<file path="src/rtl/wrr_arbiter.sv">
// Weighted round-robin arbiter: registered one-hot grant, per-client burst credit, stall freeze.
// Optional WRR_ARBITER_LOCK_EN adds a lock input that extends the current holder's burst.

module wrr_lane #(
    parameter int IDX      = 0,
    parameter int IDX_W    = 2,
    parameter int WEIGHT_W = 4
) (
    input  logic                req,
    input  logic [IDX_W-1:0]    ptr,
    input  logic [WEIGHT_W-1:0] weight,
    output logic                upper,
    output logic [WEIGHT_W-1:0] ew
);
    localparam logic [IDX_W-1:0] MY_IDX = IDX_W'(IDX);

    // A request at or above ptr belongs to the first search window.
    assign upper = req && (MY_IDX >= ptr);
    assign ew    = (weight == '0) ? WEIGHT_W'(1) : weight;
endmodule

module wrr_arbiter #(
    parameter int CLIENTS  = 32,
    parameter int WEIGHT_W = 4
) (
    input  logic                          clock,
    input  logic                          reset,
    input  logic [CLIENTS-1:0]            request,
    input  logic [CLIENTS*WEIGHT_W-1:0]   weight,
    input  logic                          stall,
`ifdef WRR_ARBITER_LOCK_EN
    input  logic                          lock,
`endif
    output logic [CLIENTS-1:0]            grant,
    output logic [$clog2(CLIENTS)-1:0]    grant_id,
    output logic                          grant_vld
);
    localparam int IDX_W = $clog2(CLIENTS);
    localparam logic [IDX_W-1:0] LAST = IDX_W'(CLIENTS - 1);

    logic [IDX_W-1:0]                   ptr;
    logic [WEIGHT_W-1:0]                credit;
    logic [CLIENTS-1:0]                 upper;
    logic [CLIENTS-1:0][WEIGHT_W-1:0]   ew;

    logic                               hit_upper;
    logic [IDX_W-1:0]                   j_upper;
    logic [IDX_W-1:0]                   j_any;
    logic [IDX_W-1:0]                   sel;
    logic                               any_req;
    logic                               holder_req;
    logic                               lock_hold;
    logic                               do_hold;
    logic [WEIGHT_W-1:0]                credit_hold;
    logic [CLIENTS-1:0]                 sel_onehot;
    logic [IDX_W-1:0]                   ptr_next;

    genvar gi;
    generate
        for (gi = 0; gi < CLIENTS; gi++) begin : g_lane
            wrr_lane #(
                .IDX      (gi),
                .IDX_W    (IDX_W),
                .WEIGHT_W (WEIGHT_W)
            ) u_lane (
                .req    (request[gi]),
                .ptr    (ptr),
                .weight (weight[gi*WEIGHT_W +: WEIGHT_W]),
                .upper  (upper[gi]),
                .ew     (ew[gi])
            );
        end
    endgenerate

    // Lowest set bit of each window; descending loop leaves the lowest index last.
    always_comb begin
        hit_upper = 1'b0;
        j_upper   = '0;
        j_any     = '0;
        for (int i = CLIENTS - 1; i >= 0; i--) begin
            if (upper[i]) begin
                hit_upper = 1'b1;
                j_upper   = IDX_W'(i);
            end
            if (request[i]) begin
                j_any = IDX_W'(i);
            end
        end
    end

    assign any_req    = |request;
    assign sel        = hit_upper ? j_upper : j_any;
    assign sel_onehot = CLIENTS'(1) << sel;
    assign ptr_next   = (sel == LAST) ? '0 : sel + IDX_W'(1);
    assign holder_req = grant_vld && request[grant_id];

`ifdef WRR_ARBITER_LOCK_EN
    assign lock_hold = lock;
`else
    assign lock_hold = 1'b0;
`endif

    // Under lock the credit may already be zero; it saturates there.
    assign do_hold     = holder_req && ((credit != '0) || lock_hold);
    assign credit_hold = (credit == '0) ? '0 : credit - WEIGHT_W'(1);

    always_ff @(posedge clock or posedge reset) begin
        if (reset) begin
            grant     <= '0;
            grant_id  <= '0;
            grant_vld <= 1'b0;
            ptr       <= '0;
            credit    <= '0;
        end else if (!stall) begin
            if (do_hold) begin
                credit <= credit_hold;
            end else if (any_req) begin
                grant     <= sel_onehot;
                grant_id  <= sel;
                grant_vld <= 1'b1;
                credit    <= ew[sel] - WEIGHT_W'(1);
                ptr       <= ptr_next;
            end else begin
                grant     <= '0;
                grant_id  <= '0;
                grant_vld <= 1'b0;
            end
        end
    end
endmodule

</file>
<file path="config.mk">
export PLATFORM = ihp-sg13g2
export DESIGN_NAME = wrr_arbiter
export DESIGN_NICKNAME = d
export VERILOG_FILES = /design/src/rtl/wrr_arbiter.sv
export SDC_FILE = /design/constraint.sdc
export NUM_CORES = 1
export LEC_CHECK = 0
export ABC_AREA = 1
export BUFFER_PORTS_ARGS = -buffer_cell sg13g2_buf_2
export CAP_MARGIN = 20
export CORE_MARGIN = 30
export CORE_UTILIZATION = 56
export DETAILED_ROUTE_END_ITERATION = 10
export GPL_TIMING_DRIVEN = 0
export PLACE_DENSITY = 0.83
export SYNTH_ARGS = -nofsm -noshare
export SYNTH_HDL_FRONTEND = slang
export SYNTH_HIERARCHICAL = 1
export SYNTH_SLANG_ARGS = --single-unit
</file>
<file path="constraint.sdc">
create_clock -name clock -period 4 [get_ports clock]
set_input_delay 0.8 -clock clock [delete_from_list [all_inputs] [get_ports clock]]
set_output_delay 0.8 -clock clock [all_outputs]
set_load 0.03 [all_outputs]
</file>
==> flow_summary_export.csv, run 1 <==
group,metric,value,unit
run_status,status,"completed",
sta,max_freq,0.263,GHz
routing,route.detailed.drc,0,
die,die_h,202,um
worst_hold_path,hold_depth,2,
setup_path,start_kind,"primary input",
global_routing,antenna_found_initial,0,
sta,period_share,95.2,%
setup_path,critPathMaxFanout,8,
pwr,p_comb_share,70.3,%
sta,setup-tns-final,0,ns
synthesis,ys_ff_latch,47,
sta,drv_slew,0,
setup_path,r2r_slack,0.42,ns
worst_hold_path,hold_path.class,"reg -> reg",
die,boundaryPins,201,
place,place_inst,1335,
global_routing,grt_overflow_total,0,
pwr,clkPwrFrac,7.4,%
synthesis,synth_cells,1071,
pwr,power_switching,1.75,mW
pwr,leakagePower,449,nW
setup_path,r2r_cells,51,
place,place_congestion,0.622,
global_routing,track_usage,10.9,%
routing,via_per_inst,5.57,
global_routing,use_metal2,25.9,%
pwr,switching_share,46.7,%
setup_path,reg2reg_from,"ptr[4]$_DFFE_PP0P_",
pwr,p_int,2.00,mW
layout,diodes,0,
die,row_count,37,
layout,utilization,70.1,%
worst_hold_path,hold_end,"grant[14]$_DFFE_PP0P_",
sta,finalClockSkew,0.00425,ns
setup_path,critPathKind,"in -> reg",
synthesis,syn_area,0.0114,mm^2
setup_path,cpMostUsedCell,"nand2_2",
global_routing,grt_max_degree,9,
global_routing,grt_use_metal4,0.994,%
die,nWellTaps,0,
clock_tree,clk_path_buf_depth,2,
sta,finalHoldViolCount,0,
clock_tree,ctsHoldBuffers,0,
run,maxCapViolations,0,
global_routing,grt_pass1_vias,7535,
clock_tree,clock_sinks,47,
global_routing,metal3_usage,17.7,%
sta,finalSetupViolations,0,
global_routing,globalRoute.busiestLayer,"Metal2",
synthesis,synth_top_area_cell,"dfrbpq_1",
layout,instances_no_fill,1349,
clock_tree,cts_root_buf,"buf_8",
synthesis,yosys_warnings,35,
pwr,power_frac_seq,22.3,%
layout,drive_gt1_share,33.6,%
routing,wl,34.9,mm
setup_path,slowest_stage,"nand4_1",
place,hpwl,29.9,mm
routing,num_vias,7510,
synthesis,syn_area_per_cell,10.6,um^2
layout,syn_to_final_growth,22.7,%
synthesis,syn_nets,1234,
pwr,p_per_area,269,mW/mm^2
clock_tree,cts_inserted_buffers,9,
setup_path,cp.required,4.06,ns
layout,nFillCells,1088,
global_routing,grt_pass1_wl,51.7,mm
routing,drtIter0Drc,539,
synthesis,yosys-top-cells-area,"dfrbpq_1, nand2_1, nand2_2",
setup_path,endpoint_kind,"flip-flop",
setup_path,arrival,3.87,ns
routing,routedWlPerCell,25.9,um
synthesis,yosysSeqAreaShare,20.3,%
sta,period_needed,3.81,ns
worst_hold_path,min_from,"grant[14]$_DFFE_PP0P_",
place,port_buffers,200,
sta,drv_fanout,0,
synthesis,ys.flop_type,"dfrbpq_1",
layout,final_nets,1513,
clock_tree,h-tree-depth,3,
routing,drt-pass1-iter-count,5,
synthesis,synth.top_cell.area_share,20.3,%
die,die-width,202,um
sta,max_slew_margin,90.0,%
setup_path,r2r-end,"credit[2]$_DFFE_PP0P_",
routing,ant_nets,0,
die,die_area,0.0410,mm^2
clock_tree,cts_tree,"done",
synthesis,synth.most_common_cell,"nand2_1",
die,start_util,57.2,%
clock_tree,clk_pin_slew,0.03,ns
synthesis,synth_cell_types,32,
pwr,power.total,3.75,mW
pwr,irDropWorstVdd,0.0101,V
setup_path,crit_path_max_incr_delay,0.18,ns
die,core,0.0199,mm^2
sta,worst_pin_slew,0.250,ns
synthesis,synthTopCellsByCount,"nand2_1, inv_1, buf_1",
clock_tree,clk_latency,0.17,ns
flip-flops by register name, indices dropped and copies added (netlist names):
name	flops
ptr	5
grant_id	5
grant_vld	1
grant	32
credit	4
per-layer routing:
metal / vias to the layer above / wire [um]
Metal1: 3890 / -
Metal2: 3312 / 16700
Metal3: 303 / 15800
Metal4: 5 / 2320
Metal5: - / 17
power by group through the flow:
stage                     Combinational, mW  Sequential, mW  Clock (mW)
after floorplan                        1.63           0.957           0
after global placement                 2.25           0.938           0
after detailed placement               2.55           0.842           0
after CTS                              2.56           0.837       0.278
after global routing                   2.87           0.845       0.294
final                                  2.64           0.838       0.276
final cells by class:
| cell class | count | area, um^2 | share of cell area, % |
|---|---|---|---|
| Buffer | 130 | 1220 | 8.75 |
| Clock buffer | 9 | 212 | 1.52 |
| Clock inverter | 1 | 5.44 | 0.0391 |
| Inverter | 148 | 858 | 6.16 |
| Multi-Input combinational cell | 746 | 6990 | 50.1 |
| Sequential cell | 47 | 2300 | 16.5 |
| Timing Repair Buffer | 268 | 2350 | 16.9 |
per-stage QoR:
| step | hold WS [ns] | instance area [um^2] | setup WS (ns) |
|---|---|---|---|
| after global placement | 0.278 | 13200 | 0.268 |
| after CTS | 0.290 | 13900 | 0.0106 |
| after global routing | 0.308 | 13900 | -0.0235 |
| after floorplan | 0.273 | 11400 | 0.834 |
| after detailed placement | 0.281 | 13600 | -0.278 |
| final | 0.288 | 13900 | 0.191 |
worst max-delay path, delay by kind of cell:
kind                   cells  cell delay, ns
buffers and inverters      6            0.56
and+or+nand+nor           44            2.50
worst max path at each step:
stage,from,endpoint,slack [ns],cells after the start
after floorplan,request[30],credit[3]$_DFFE_PP0P_,0.83,47
after global placement,ptr[4]$_DFFE_PP0P_,credit[2]$_DFFE_PP0P_,0.27,49
after detailed placement,request[29],credit[3]$_DFFE_PP0P_,-0.28,34
after CTS,request[29],credit[3]$_DFFE_PP0P_,0.01,34
after global routing,request[30],credit[3]$_DFFE_PP0P_,-0.02,49
final,request[30],credit[3]$_DFFE_PP0P_,0.19,50
kinds of logic after synthesis:
group	Yosys count	synth area share, %
AOI/OAI and AO/OA	154	13.4
DFF	47	20.3
xor gates and xnor gates	1	0.128
and+or+nand+nor	591	48.0
buffers and inverters	278	18.3
timing repair:
action / 4_1_cts / 5_1_grt
setup endpoints to repair: 1 / 5
pin swaps: 0 / 1
resized for setup: 2 / 21
setup buffers: 0 / 4
placed cells by master, fill, tap and decap left out, types with 47 or more instances in the layout:
master	count
a21oi_1	54
buf_1	156
buf_2	222
dfrbpq_1	47
inv_1	130
nand2_1	166
nand2_2	91
nand3_1	99
nor2b_1	60
o21ai_1	62
No activity file was read; power rests on OpenSTA's default activity.
==> inputs of run 2 (changes only) <==
--- a/config.mk
+++ b/config.mk
@@ -11,7 +11,6 @@
 export CORE_MARGIN = 30
 export CORE_UTILIZATION = 56
 export DETAILED_ROUTE_END_ITERATION = 10
-export GPL_TIMING_DRIVEN = 0
 export PLACE_DENSITY = 0.83
 export SYNTH_ARGS = -nofsm -noshare
 export SYNTH_HDL_FRONTEND = slang
==> flow_summary_export.csv, run 2 (synthesized netlist as in run 1, its figures left out) <==
group,metric,value,unit
die,die_area,0.0410,mm^2
setup_path,r2r_slack,0.54,ns
setup_path,r2r_cells,26,
sta,drv_fanout,0,
layout,regMostFlops,"grant",
sta,finalHoldViolCount,0,
clock_tree,cts_inserted_buffers,9,
setup_path,crit_cells,48,
layout,top_regs,"grant (32), grant_id (5), ptr (5)",
pwr,irDropWorstVdd,0.00705,V
clock_tree,ctsHoldBuffers,0,
sta,worst_pin_slew,0.343,ns
pwr,p_int,1.71,mW
global_routing,antenna_found_initial,0,
pwr,p_per_area,258,mW/mm^2
setup_path,cpMostUsedCell,"nand2_2",
global_routing,grt_pass1_vias,6925,
sta,period_needed,3.64,ns
clock_tree,clock_sinks,47,
routing,wl,31.2,mm
routing,metal2Wirelength,15.3,mm
layout,drive_gt1_share,34.3,%
pwr,power_switching,1.56,mW
sta,setup-tns-final,0,ns
place,port_buffers,200,
die,nWellTaps,0,
die,core,0.0199,mm^2
pwr,switching_share,47.6,%
setup_path,crit_path_max_incr_delay,0.22,ns
setup_path,critPathKind,"in -> reg",
die,start_util,57.2,%
place,hpwl,27.3,mm
routing,metal3_length,14.4,mm
routing,routedWlPerCell,25.6,um
setup_path,critPathMaxFanout,8,
routing,drtIter0Drc,391,
sta,period_share,91.0,%
global_routing,grt_overflow_total,0,
pwr,leakagePower,504,nW
pwr,power_frac_seq,26.1,%
layout,utilization,63.9,%
layout,final_cell_mix,"buf_2, nand2_1, inv_1",
worst_hold_path,hold_depth,2,
sta,fin_ws,0.361,ns
routing,wl_metal4,1.50,mm
clock_tree,clk_pin_slew,0.03,ns
worst_hold_path,hold_path.class,"reg -> reg",
die,die_h,202,um
setup_path,cp.required,4.06,ns
setup_path,start_kind,"primary input",
pwr,p_comb_share,65.4,%
worst_hold_path,min_from,"grant[6]$_DFFE_PP0P_",
sta,drv_slew,0,
routing,drt-pass1-iter-count,5,
run,maxCapViolations,0,
layout,nFillCells,1176,
setup_path,endpoint,"credit[2]$_DFFE_PP0P_",
clock_tree,cts_tree,"done",
clock_tree,postCtsSetupBuffers,0,
pwr,clkPwrFrac,8.5,%
clock_tree,cts_root_buf,"buf_8",
layout,final_area,0.0127,mm^2
sta,finalSetupViolations,0,
die,die-width,202,um
global_routing,grt_pass1_wl,47.0,mm
global_routing,track_usage,9.78,%
setup_path,path_delay_family,"simple AND/OR/NAND/NOR gates",
layout,largest_register_ffs,32,
layout,final_nets,1384,
setup_path,r2r-end,"credit[2]$_DFFE_PP0P_",
global_routing,grt_max_degree,9,
setup_path,critPathLaunch,"request[30]",
setup_path,reg2reg_from,"ptr[2]$_DFFE_PP0P_",
die,row_count,37,
clock_tree,clk_latency,0.17,ns
place,place_inst,1210,
setup_path,crit_buf_inv,4,
sta,max_freq,0.275,GHz
sta,max_slew_margin,86.3,%
setup_path,slowest_stage,"nor2_2",
layout,syn_to_final_growth,11.8,%
routing,via_per_inst,5.78,
clock_tree,clk_path_buf_depth,2,
setup_path,endpoint_kind,"flip-flop",
clock_tree,cts_resized,0,
place,postPlaceCellArea,0.0125,mm^2
layout,diodes,0,
sta,finalClockSkew,0.00239,ns
routing,route.detailed.drc,0,
place,place_congestion,0.626,
routing,num_vias,7049,
sta,rsz0062_at_grt,"no",
layout,layout_commonest_cell,"buf_2",
run_status,status,"completed",
layout,instances_no_fill,1220,
setup_path,arrival,3.69,ns
routing,ant_nets,0,
place,pre_cts_ws,0.239,ns
die,boundaryPins,201,
clock_tree,h-tree-depth,3,
run 2: cell types whose count changed in the layout (fill, tap and decap cells not counted), sizes merged:
cell / change
buf: -129
run 2: through the flow:
stage / hold WS (ns) / power [mW]
finish: 0.287 / 3.27
global route: 0.308 / 3.51
CTS: 0.289 / 3.25
detailed placement: 0.280 / 2.96
global placement: 0.278 / 2.92
floorplan: 0.273 / 2.59
run 2: layer usage:
layer	track usage (%)	part of all wire (%)
Metal4	0.201	4.8
Metal5	0	0.090
Metal2	23.6	49
Metal3	16.1	46
run 2: power groups by stage:
stage	registers, mW	logic, mW	clock network (mW)
after floorplan	0.957	1.63	0
after global placement	0.854	2.07	0
after detailed placement	0.857	2.10	0
after CTS	0.852	2.11	0.283
after global routing	0.861	2.35	0.298
final	0.853	2.14	0.278
run 2: area by class of cell:
| type | count | area (um^2) | share of cell area (%) |
|---|---|---|---|
| flip-flops and latches | 47 | 2300 | 18.1 |
| repair buffers | 269 | 2340 | 18.4 |
| multi-input cells | 746 | 6980 | 55.0 |
| inverters | 148 | 858 | 6.76 |
| clock inverters | 1 | 5.44 | 0.0429 |
| clock buffers | 9 | 212 | 1.67 |
run 2: how the worst min path moves through the flow:
stage / end / slack (ns)
after global placement: grant[31]$_DFFE_PP0P_ / 0.28
after floorplan: credit[3]$_DFFE_PP0P_ / 0.27
after detailed placement: grant[26]$_DFFE_PP0P_ / 0.28
after CTS: grant[26]$_DFFE_PP0P_ / 0.29
after global routing: grant[18]$_DFFE_PP0P_ / 0.31
final: grant[6]$_DFFE_PP0P_ / 0.29
run 2: worst register-to-register path: cells and delay by family (launching register included):
| kind | cells | stage delay, ns |
|---|---|---|
| buffers and inverters | 8 | 1.21 |
| DFF | 1 | 0.25 |
| AOI/OAI and AO/OA | 2 | 0.27 |
| and+or+nand+nor | 16 | 1.62 |
